File: src/rtl/seven_seg_scan_ctrl.sv
// Multiplexed 8-digit seven-segment scan controller.
// Holds an 8-entry BCD buffer, time-slices the anodes with a blanking gap at
// the start of every slot, and can rotate the displayed window once per frame.
//
// state | meaning
// ------+------------------------------------------------------------
// IDLE  | scan stopped (enable low), display dark, counters frozen
// BLANK | first BLANK_CYC cycles of a slot, all anodes off
// DRIVE | remainder of the slot, anode digit_idx on with its digit
//
// seg/an/frame_tick are flopped from the next-cycle values of state, slot,
// offset and buffer, so they change on the same edge as those registers and
// never show a stale anode next to a new digit_idx.
module seven_seg_scan_ctrl #(
    parameter int SCAN_DIV  = 12500,
    parameter int BLANK_CYC = 16
) (
    input  logic       clk,
    input  logic       rst,
    input  logic       enable,
    input  logic       scroll_en,
    input  logic       wr_en,
    input  logic [2:0] wr_addr,
    input  logic [3:0] wr_data,
    output logic       wr_ack,
    output logic [6:0] seg,
    output logic [7:0] an,
    output logic [2:0] digit_idx,
    output logic       frame_tick
);

    localparam int CW = $clog2(SCAN_DIV);
    localparam logic [CW-1:0] CNT_LAST   = CW'(SCAN_DIV - 1);
    localparam logic [CW-1:0] BLANK_LAST = CW'(BLANK_CYC - 1);

    typedef enum logic [1:0] {
        IDLE  = 2'd0,
        BLANK = 2'd1,
        DRIVE = 2'd2
    } state_t;

    state_t        state_q, state_d;
    logic [CW-1:0] cnt_q, cnt_d;
    logic [2:0]    idx_q, idx_d;
    logic [2:0]    off_q, off_d;
    logic [3:0]    buf_q [8];
    logic [3:0]    buf_d [8];
    logic [2:0]    sel_d;
    logic          wrap;
    logic          frame_d;
    logic [7:0]    an_d;
    logic [6:0]    seg_d;

    function automatic logic [6:0] seg_decode(input logic [3:0] code);
        logic [6:0] pat;
        case (code)
            4'd0:    pat = 7'h40;
            4'd1:    pat = 7'h79;
            4'd2:    pat = 7'h24;
            4'd3:    pat = 7'h30;
            4'd4:    pat = 7'h19;
            4'd5:    pat = 7'h12;
            4'd6:    pat = 7'h02;
            4'd7:    pat = 7'h58;
            4'd8:    pat = 7'h00;
            4'd9:    pat = 7'h10;
            default: pat = 7'h7F;
        endcase
        return pat;
    endfunction

    assign digit_idx = idx_q;

    // Next-state: prescaler, slot index, scroll offset and FSM transitions.
    always_comb begin
        state_d = state_q;
        cnt_d   = cnt_q;
        idx_d   = idx_q;
        off_d   = off_q;
        wrap    = 1'b0;
        frame_d = 1'b0;
        if (!enable) begin
            state_d = IDLE;
            cnt_d   = '0;
        end else begin
            case (state_q)
                IDLE: begin
                    // restart the slot from the top, prescaler already at 0
                    state_d = BLANK;
                end
                BLANK, DRIVE: begin
                    if (cnt_q == CNT_LAST) begin
                        cnt_d   = '0;
                        wrap    = 1'b1;
                        idx_d   = idx_q + 3'd1;
                        state_d = BLANK;
                    end else begin
                        cnt_d = cnt_q + 1'b1;
                        if (state_q == BLANK && cnt_q == BLANK_LAST) begin
                            state_d = DRIVE;
                        end
                    end
                end
                default: state_d = IDLE;
            endcase
        end
        frame_d = wrap && (idx_q == 3'd7);
        if (frame_d && scroll_en) begin
            off_d = off_q + 3'd1;
        end
    end

    // Buffer write path plus registered display image for the next cycle.
    always_comb begin
        buf_d = buf_q;
        if (wr_en) begin
            buf_d[wr_addr] = wr_data;
        end
        sel_d = idx_d + off_d;
        an_d  = 8'hFF;
        seg_d = 7'h7F;
        if (state_d == DRIVE) begin
            an_d  = ~(8'h01 << idx_d);
            seg_d = seg_decode(buf_d[sel_d]);
        end
    end

    // Control state, buffer and output registers.
    always_ff @(posedge clk or negedge rst) begin
        if (!rst) begin
            state_q    <= IDLE;
            cnt_q      <= '0;
            idx_q      <= '0;
            off_q      <= '0;
            buf_q      <= '{default: 4'hF};
            wr_ack     <= 1'b0;
            frame_tick <= 1'b0;
            an         <= 8'hFF;
            seg        <= 7'h7F;
        end else begin
            state_q    <= state_d;
            cnt_q      <= cnt_d;
            idx_q      <= idx_d;
            off_q      <= off_d;
            buf_q      <= buf_d;
            wr_ack     <= wr_en;
            frame_tick <= frame_d;
            an         <= an_d;
            seg        <= seg_d;
        end
    end

endmodule

File: config.mk
export PLATFORM = asap7
export DESIGN_NAME = seven_seg_scan_ctrl
export DESIGN_NICKNAME = d
export VERILOG_FILES = /design/src/rtl/seven_seg_scan_ctrl.sv
export SDC_FILE = /design/constraint.sdc
export NUM_CORES = 1
export LEC_CHECK = 0
export ABC_AREA = 1
export CORE_AREA = 1 1 14.6 9.4
export CORNER = BC
export CTS_CLUSTER_DIAMETER = 25
export CTS_CLUSTER_SIZE = 40
export DETAILED_ROUTE_END_ITERATION = 10
export DIE_AREA = 0 0 15.6 10.4
export DONT_BUFFER_PORTS = 1
export GPL_TIMING_DRIVEN = 0
export PLACE_DENSITY_LB_ADDON = 0.05
export SYNTH_ARGS = -nofsm -noshare
export SYNTH_HDL_FRONTEND = slang
export SYNTH_SLANG_ARGS = --single-unit
export TNS_END_PERCENT = 50
File: constraint.sdc
# times in ps, capacitances in fF
create_clock -name clk -period 490 [get_ports clk]
set_clock_uncertainty 5 [all_clocks]
set_input_delay 73.5 -clock clk [delete_from_list [all_inputs] [get_ports clk]]
set_output_delay 73.5 -clock clk [all_outputs]
set_load 1 [all_outputs]
==> results of run 1 <==
==> cell families after synthesis <==
family,after synthesis
flops,71
xor+xnor,7
fa+ha+maj,1
simple gates,168
compound gates,137
other cells,1
buf+inv,129
==> final cells by class <==
cell class,count,share of cell area [%]
inverter,115,7.04
multi-input combinational,313,45.3
clock buffer,12,2.10
tap,60,2.36
buffer,14,2.12
clock inverter,4,0.413
tie,71,4.19
sequential,71,36.3
timing repair buffer,2,0.197
==> metrics by stage <==
step / setup WS, ps / std cells / utilization (%)
CTS: 21.4 / 660 / 67.4
detailed placement: 26.1 / 644 / 65.7
global route: 3.13 / 662 / 67.5
floorplan: 67.8 / 584 / -
finish: 17.8 / 662 / 67.5
global placement: 28.9 / 644 / 65.7
==> worst max-delay path, delay by kind of cell (launching register included) <==
family / cells / cell delay [ps]
simple gates: 6 / 125
compound gates: 4 / 81
xor+xnor: 1 / 42
fa+ha+maj: 1 / 36
buf+inv: 4 / 100
flops: 1 / 58
==> sequential cells by signal, indices dropped and copies added, names as in the netlist <==
| signal | cells |
|---|---|
| frame_tick | 1 |
| an | 8 |
| off_q | 3 |
| digit_idx | 3 |
| wr_ack | 1 |
| state_q | 2 |
| seg | 7 |
| buf_q | 32 |
| cnt_q | 14 |
==> final timing paths <==
path                             from         to  slack [ps]  cells after the start
max reg2reg                state_q[1]     seg[4]          18                     16
min in group asynchronous         rst  buf_q[23]          10                      0
min                             wr_en     wr_ack           8                      0
min reg2reg                  buf_q[3]   buf_q[3]          41                      2
max in group asynchronous         rst      an[3]         399                      0
max                        state_q[1]     seg[4]          18                     16
==> layer usage <==
metal / routed length [µm] / global-route usage (%) / vias up
M1: - / - / 1711
M2: 480 / 24.7 / 2443
M3: 520 / 16.0 / 310
M4: 170 / 3.64 / 25
M5: 26 / 2.09 / 0
M6: 0 / 0 / 0
M7: 0 / 0 / -
==> cells in the mapped netlist (all sizes together) <==
master and n:
AND4 2, AOI21 42, XOR2 5, OR4 1, NOR3 6, TIEHI 1
AO21 24, AOI211 4, DFFASRHQN 71, OR5 1, OA21 25, OAI21 39
BUF 14, NAND3 12, NAND2 60, AO32 2, AND2 16, AND5 2
AOI221 1, INV 115, FA 1, NOR2 43, XNOR2 2, AND3 25
==> power groups by stage <==
stage	registers [mW]	logic (mW)	clock network, mW
6_report	0.205	0.117	0.165
5_1_grt	0.206	0.123	0.174
4_1_cts	0.205	0.116	0.167
3_5_place_dp	0.210	0.115	0
3_3_place_gp	0.210	0.114	0
2_1_floorplan	0.209	0.107	0
==> what timing repair did <==
action | CTS | global route
gates resized for setup | 0 | 0
endpoints found under the hold margin | 0 | 2
hold buffers | 0 | 2
==> impl_metrics.py, run 1 <==
metrics = {
    "worst_setup_path": {
        "slowest_stage": "DFFASRHQNx1",
        "cp_max_fo": 10,
        "path_cells": "INVx2 -> NAND2x1 -> AOI21x1 -> NAND3x1 -> XOR2x2 -> NAND3x1 -> BUFx3 -> FAx1 -> BUFx8 -> BUFx2 -> OAI21x1 -> AOI21x1 -> NOR2x1 -> NAND2x2 -> AOI21x1 -> NAND2x2",
        "critPathCaptureType": "register",
        "critPathMaxStageDelay_ps": 58,
        "crit_required_ps": 519,
        "cp_common_cell": "AOI21x1",
        "critPathKind": "reg2reg",
        "crit_arrival_ps": 501,
        "crit_path_start_kind": "register",
    },
    "pwr": {
        "share_comb_of_total_power_pct": 24.0,
        "p_switching_mw": 0.159,
        "p_clk_share_pct": 33.9,
        "p_total_mw": 0.487,
        "power.leakage_nw": 37.6,
        "pwr-share-seq_pct": 42.1,
        "cellInternalPower_mw": 0.328,
        "power_density_mw_per_mm2": 6570,
        "irDropWorstVdd_uv": 2140,
        "netSwitchingFraction_pct": 32.7,
    },
    "cells_and_area": {
        "final_common_cell": "INVx1",
        "diodes": 0,
        "fin_area_um2": 74.1,
        "areaGrowthSynthToFinish_pct": 10.1,
        "final_cell_mix": "INVx1, DFFASRHQNx1, TIEHIx1",
        "seqCellArea_um2": 26.9,
        "drive_gt1_share_pct": 16.3,
        "multiInputGateArea_um2": 33.5,
        "nNetsFinal": 610,
        "nFillCells": 593,
    },
    "floorplanning": {
        "fp.dieH_um": 10.4,
        "die_w_um": 15.6,
        "die-area_um2": 162,
        "coreArea_um2": 110,
        "rows": 30,
        "initial_utilization_pct": 61.3,
        "io_pins": 32,
    },
    "run_status": {
        "status": "finished clean",
    },
    "synth": {
        "synth_comb_area_leader": "simple AND/OR/NAND/NOR gates",
        "synth_simple_gate_area_share_pct": 25.2,
        "synth-adder-area-share_pct": 0.303,
        "yosysWarnings": 1,
        "syn_avg_cell_area_um2": 0.131,
        "synthXorXnorAreaFrac_pct": 1.67,
        "ys_ff_latch": 71,
        "syn-cell-area_um2": 67.3,
        "synth_top_area_cell": "DFFASRHQNx1",
        "synth_compound_area_share_pct": 22.6,
        "ys_seq_area_share_pct": 40.0,
        "yosys.area.top_type_share_pct": 40.0,
        "synth_area_leaders": "DFFASRHQNx1, AOI21x1, INVx1, NAND2x1, OAI21x1",
        "synth_cell_types": 34,
        "netlist_instances": 514,
    },
    "sta": {
        "fmax_ghz": 2.12,
        "slew-limit-headroom_pct": 52.7,
        "rsz0062_at_grt": "false",
        "drv_slew": 0,
        "hold_viol": 0,
        "setup_viol": 0,
        "hold_ws_ps": 7.66,
        "finalCriticalPeriod_ps": 472,
        "worstMarginPinSlew_ps": 151,
        "fin_setup_tns_ps": 0,
        "fin_crit_sh_pct": 96.4,
    },
    "clock_network": {
        "cts_buffers": 9,
        "clk_latency_ps": 48,
        "root_buffer": "BUFx4",
        "cts_tree": "built",
        "path_clk_slew_ps": 18,
        "clock_sinks": 71,
        "htree_levels": 3,
        "cts_setup_buffers": 0,
        "cts_max_path_buffers": 2,
    },
    "global_routing": {
        "track_usage_pct": 9.36,
        "gr-total-overflow": 0,
        "grt_pass1_wl_mm": 1.94,
        "grt_start_max_net_pins": 72,
        "grt_pass1_vias": 3926,
    },
    "placement": {
        "port_buffers": 0,
        "hpwl_um": 928,
        "place_congestion": 0.566,
        "dpl_cell_area_um2": 72.1,
    },
    "route": {
        "totalWireLength_mm": 1.20,
        "vias": 4489,
        "drc_errors": 0,
        "ant_nets": 0,
        "avgViaCountPerCell": 6.78,
        "routedWlPerCell_um": 1.81,
        "drt_iter0_drc": 103,
        "dr.pass1.iters": 4,
    },
    "min_path": {
        "hp-class": "in2reg",
    },
    "flow_run": {
        "max_cap_violations": 0,
    },
}
Power figures use the tool's default switching activity.
==> run 2, diff against run 1 <==
--- a/config.mk
+++ b/config.mk
@@ -6,12 +6,12 @@
 export NUM_CORES = 1
 export LEC_CHECK = 0
 export ABC_AREA = 1
-export CORE_AREA = 1 1 14.6 9.4
+export CORE_AREA = 1 1 19.1 12.1
 export CORNER = BC
 export CTS_CLUSTER_DIAMETER = 25
 export CTS_CLUSTER_SIZE = 40
 export DETAILED_ROUTE_END_ITERATION = 10
-export DIE_AREA = 0 0 15.6 10.4
+export DIE_AREA = 0 0 20.1 13.1
 export DONT_BUFFER_PORTS = 1
 export GPL_TIMING_DRIVEN = 0
 export PLACE_DENSITY_LB_ADDON = 0.05
==> run 2 against run 1 <==
Net effect:
- via count decreased by 1.3%
- die area increased by 62%
- core utilization decreased by 29 points
- cell area increased by 1.4%
- sequential share of layout area decreased by 0.50 points
- combinational power about the same
==> impl_metrics.py, run 2 (synthesis gave the netlist of run 1 again) <==
metrics = {
    "clock_network": {
        "clk_latency_ps": 49,
        "path_clk_slew_ps": 19,
        "cts_max_path_buffers": 2,
        "cts_buffers": 9,
        "clock_sinks": 71,
        "cts_setup_buffers": 0,
        "root_buffer": "BUFx4",
        "cts_tree": "built",
        "htree_levels": 3,
    },
    "worst_setup_path": {
        "critPathCaptureType": "register",
        "critPathKind": "reg2reg",
        "path_cells": "INVx2 -> NAND2x1 -> AOI21x1 -> NAND3x1 -> XOR2x2 -> NAND3x2 -> BUFx3 -> FAx1 -> BUFx8 -> BUFx2 -> OAI21x1 -> AOI21x1 -> NOR2x1 -> NAND2x2 -> AOI21x1 -> NAND2x2",
        "cp_max_fo": 10,
        "crit_buf_inv": 4,
        "critPathMaxStageDelay_ps": 56,
        "crit_arrival_ps": 494,
        "crit_required_ps": 520,
        "crit_path_start_kind": "register",
        "slowest_stage": "DFFASRHQNx1",
        "cp_common_cell": "AOI21x1",
        "critPathTopFamily": "simple AND/OR/NAND/NOR gates",
    },
    "route": {
        "dr.pass1.iters": 3,
        "drc_errors": 0,
        "routedWlPerCell_um": 2.09,
        "totalWireLength_mm": 1.42,
        "avgViaCountPerCell": 6.51,
        "ant_nets": 0,
        "drt_iter0_drc": 75,
        "vias": 4431,
    },
    "sta": {
        "fmax_ghz": 2.15,
        "rsz0062_at_grt": "false",
        "fin_setup_tns_ps": 0,
        "drv_slew": 0,
        "worstMarginPinSlew_ps": 117,
        "finalCriticalPeriod_ps": 465,
        "hold_viol": 0,
        "fin_crit_sh_pct": 94.8,
        "slew-limit-headroom_pct": 63.4,
        "hold_ws_ps": 6.51,
        "setup_viol": 0,
        "setup_slack_ps": 25.3,
    },
    "floorplanning": {
        "rows": 40,
        "coreArea_um2": 195,
        "initial_utilization_pct": 34.6,
        "fp.dieH_um": 13.1,
        "die-area_um2": 263,
        "io_pins": 32,
        "die_w_um": 20.1,
    },
    "pwr": {
        "power.leakage_nw": 38.2,
        "power_density_mw_per_mm2": 6930,
        "irDropWorstVdd_uv": 1930,
    },
    "run_status": {
        "status": "finished clean",
    },
    "global_routing": {
        "grt_pass1_wl_mm": 2.19,
        "grt_pass1_vias": 3920,
        "grt_start_max_net_pins": 72,
        "track_usage_pct": 6.94,
        "gr-total-overflow": 0,
    },
    "cells_and_area": {
        "largest_reg_flops": 32,
        "largestRegisters": "buf_q (32), cnt_q (14), an (8)",
        "final_common_cell": "INVx1",
        "multiInputGateArea_um2": 33.7,
        "diodes": 0,
        "final_cell_mix": "INVx1, DFFASRHQNx1, TIEHIx1",
        "nNetsFinal": 609,
        "drive_gt1_share_pct": 16.3,
        "areaGrowthSynthToFinish_pct": 11.7,
        "seqCellArea_um2": 26.9,
        "top_register": "buf_q",
        "nFillCells": 986,
        "final_util_pct": 38.6,
    },
    "placement": {
        "hpwl_mm": 1.08,
        "port_buffers": 0,
        "place_congestion": 0.545,
        "dpl_worst_slack_ps": 18.5,
    },
    "flow_run": {
        "max_cap_violations": 0,
    },
    "min_path": {
        "hp-class": "in2reg",
    },
}
-- run 2: what timing repair did --
| item | CTS | global route |
|---|---|---|
| endpoints found under the setup margin | 0 | 7 |
| endpoints found under the hold margin | 0 | 7 |
| hold buffers | 0 | 1 |
| resized for setup | 0 | 1 |
-- run 2: layout make-up --
type                       instances  share of cell area (%)
clock buffer                      14                    2.77
inverter                         115                    6.94
tap                               80                    3.10
tie                               71                    4.13
clock inverter                     2                   0.233
sequential                        71                    35.8
multi-input combinational        313                    44.8
buffer                            14                    2.10
timing repair buffer               1                  0.0970
-- run 2: routing by layer --
layer	global-route usage [%]	vias to the layer above	wire [µm]	share of wire [%]
M1	-	1708	-	-
M2	19.2	2537	751	53
M3	10.7	153	548	39
M4	2.54	33	85	6.0
M5	1.91	0	36	2.5
M6	0	0	0	0
M7	0	-	0	0
-- run 2: where the power goes --
group / leakage, nW / switching (mW) / internal (mW)
registers: 8.25 / 0.00725 / 0.198
logic: 28.0 / 0.0722 / 0.0455
clock network: 1.96 / 0.0840 / 0.115
-- run 2: worst paths after layout --
kind                             end  cells past startpoint  slack, ps       start
setup / recovery              seg[4]                     16         25  state_q[0]
hold / removal                wr_ack                      0          7       wr_en
setup reg to reg              seg[4]                     16         25  state_q[0]
hold reg to reg             buf_q[3]                      2         42    buf_q[3]
max in group asynchronous     seg[6]                      0        413         rst
min in group asynchronous  buf_q[20]                      0          8         rst
-- run 2: through the flow --
stage	area, µm²	total power [mW]	cells
5_1_grt	75.2	0.541	681
2_1_floorplan	70.4	0.316	584
3_5_place_dp	72.7	0.327	664
3_3_place_gp	72.7	0.326	664
4_1_cts	75.0	0.526	680
6_report	75.2	0.521	681
==> run 3, diff against run 2 <==
--- a/config.mk
+++ b/config.mk
@@ -15,6 +15,7 @@
 export DONT_BUFFER_PORTS = 1
 export GPL_TIMING_DRIVEN = 0
 export PLACE_DENSITY_LB_ADDON = 0.05
+export SETUP_SLACK_MARGIN = 40.0
 export SYNTH_ARGS = -nofsm -noshare
 export SYNTH_HDL_FRONTEND = slang
 export SYNTH_SLANG_ARGS = --single-unit
==> run 3 against run 2 <==
Net effect:
- combinational power hardly changed
- critical endpoint is now seg[6]
- setup slack improved by 33 ps
- clock power about the same
- worst hold slack got worse by 0.30 ps
- global-route usage is essentially flat
- die area did not move
- fmax rose by 7.6%
- critical path type unchanged
- sequential cell count unchanged
- total power hardly changed
==> impl_metrics.py, run 3 (synthesis gave the netlist of run 1 again) <==
metrics = {
    "floorplanning": {
        "die-area_um2": 263,
        "coreArea_um2": 195,
        "fp.dieH_um": 13.1,
        "rows": 40,
        "io_pins": 32,
        "initial_utilization_pct": 34.6,
        "die_w_um": 20.1,
    },
    "clock_network": {
        "cts_tree": "built",
        "cts_buffers": 9,
        "htree_levels": 3,
        "root_buffer": "BUFx4",
        "path_clk_slew_ps": 17,
        "clock_sinks": 71,
        "cts_max_path_buffers": 2,
        "clk_latency_ps": 49,
    },
    "route": {
        "wl_m3_um": 556,
        "totalWireLength_mm": 1.43,
        "routedWlPerCell_um": 2.05,
        "ant_nets": 0,
        "avgViaCountPerCell": 6.44,
        "wl_m4_um": 88,
        "drt_iter0_drc": 76,
        "vias": 4485,
        "drc_errors": 0,
        "dr.pass1.iters": 2,
        "wl_m2_um": 746,
    },
    "sta": {
        "fin_crit_sh_pct": 88.1,
        "drv_slew": 0,
        "fmax_ghz": 2.32,
        "rsz0062_at_grt": "false",
        "hold_ws_ps": 6.21,
        "setup_viol": 0,
        "hold_viol": 0,
        "worstMarginPinSlew_ps": 113,
        "fin_setup_tns_ps": 0,
        "finalCriticalPeriod_ps": 432,
        "slew-limit-headroom_pct": 64.7,
    },
    "worst_setup_path": {
        "crit_arrival_ps": 461,
        "crit_path_start_kind": "register",
        "critPathCaptureType": "register",
        "cp_max_fo": 10,
        "critPathKind": "reg2reg",
        "crit_required_ps": 519,
    },
    "pwr": {
        "power.leakage_nw": 40.3,
        "cellInternalPower_mw": 0.358,
        "pwr-share-seq_pct": 39.3,
        "netSwitchingFraction_pct": 31.3,
        "share_comb_of_total_power_pct": 22.7,
        "p_clk_share_pct": 38.0,
        "power_density_mw_per_mm2": 6810,
        "irDropWorstVdd_uv": 1930,
        "p_switching_mw": 0.163,
    },
    "global_routing": {
        "grt_pass1_vias": 3945,
        "track_usage_pct": 6.97,
        "gr-total-overflow": 0,
        "grt_start_max_net_pins": 72,
        "grt_pass1_wl_mm": 2.20,
    },
    "cells_and_area": {
        "nFillCells": 989,
        "drive_gt1_share_pct": 18.3,
        "final_cell_mix": "INVx1, DFFASRHQNx1, TIEHIx1",
        "diodes": 0,
        "areaGrowthSynthToFinish_pct": 13.7,
        "largest_reg_flops": 32,
        "largestRegisters": "buf_q (32), cnt_q (14), an (8)",
        "top_register": "buf_q",
        "final_common_cell": "INVx1",
        "nNetsFinal": 624,
    },
    "placement": {
        "place_congestion": 0.545,
        "port_buffers": 0,
        "hpwl_mm": 1.08,
    },
    "run_status": {
        "status": "finished clean",
    },
    "min_path": {
        "hp-class": "in2reg",
    },
    "flow_run": {
        "max_cap_violations": 0,
    },
}
## run 3: worst max-delay path, cell delays in order, from the launching register on
cell and delay (ps):
DFFASRHQNx1 53, INVx2 15, NAND2x1 12, NOR2x1 13
NAND2x1 13, NOR2x1 17, NAND3x1 23, OAI21x1 17
NAND3x2 23, BUFx3 27, FAx1 38, BUFx8 26
INVx2 22, OAI21x1 17, AOI21x1 13, NOR2x1 20
NAND2x2 15, AOI21x1 9, BUFx6f 18, OAI21x1 7
## run 3: what timing repair did
action,4_1_cts,5_1_grt
gates resized for setup,1,1
pin swaps,3,3
endpoints found under the setup margin,7,7
hold endpoints to repair,0,7
setup buffers,4,11
hold buffers,0,1
## run 3: per-layer routing
metal,track usage (%),share of wire [%],vias up
M4,2.54,6.2,38
M7,0,0,-
M3,10.8,39,166
M1,-,-,1739
M2,19.3,52,2542
M5,1.91,2.5,0
M6,0,0,0
## run 3: power groups by stage
stage	Sequential [mW]	Clock, mW	Combinational (mW)
5_1_grt	0.206	0.211	0.125
3_3_place_gp	0.210	0	0.117
6_report	0.205	0.198	0.118
3_5_place_dp	0.210	0	0.117
4_1_cts	0.205	0.204	0.117
2_1_floorplan	0.209	0	0.107
## run 3: per-stage QoR
step                utilization, %  total power, mW  worst slack [ps]  instances  instance area (µm²)
floorplan                        -            0.316              67.8        584                 70.4
global placement              37.3            0.326              18.6        664                 72.7
detailed placement            37.3            0.327              18.5        664                 72.7
CTS                           38.8            0.526              42.2        684                 75.5
global route                  39.3            0.541              40.0        696                 76.5
finish                        39.3            0.521              58.1        696                 76.5
## run 3: final timing paths
check | startpoint | slack, ps | cells after the start | end
min in group asynchronous | rst | 8 | 0 | buf_q[20]
setup reg to reg | cnt_q[4] | 58 | 19 | seg[6]
hold reg to reg | buf_q[3] | 42 | 2 | buf_q[3]
hold / removal | wr_en | 6 | 0 | wr_ack
setup / recovery | cnt_q[4] | 58 | 19 | seg[6]
max in group asynchronous | rst | 414 | 0 | seg[6]
## run 3: final cells by class
type	instances	area, µm²	share of cell area (%)
Sequential cell	71	26.9	35.2
Inverter	115	5.22	6.82
Clock buffer	14	2.08	2.72
Clock inverter	2	0.175	0.229
Tap cell	80	2.33	3.05
Buffer	14	1.59	2.08
Timing Repair Buffer	16	1.44	1.89
Multi-Input combinational cell	313	33.7	44.0
Tie cell	71	3.11	4.06
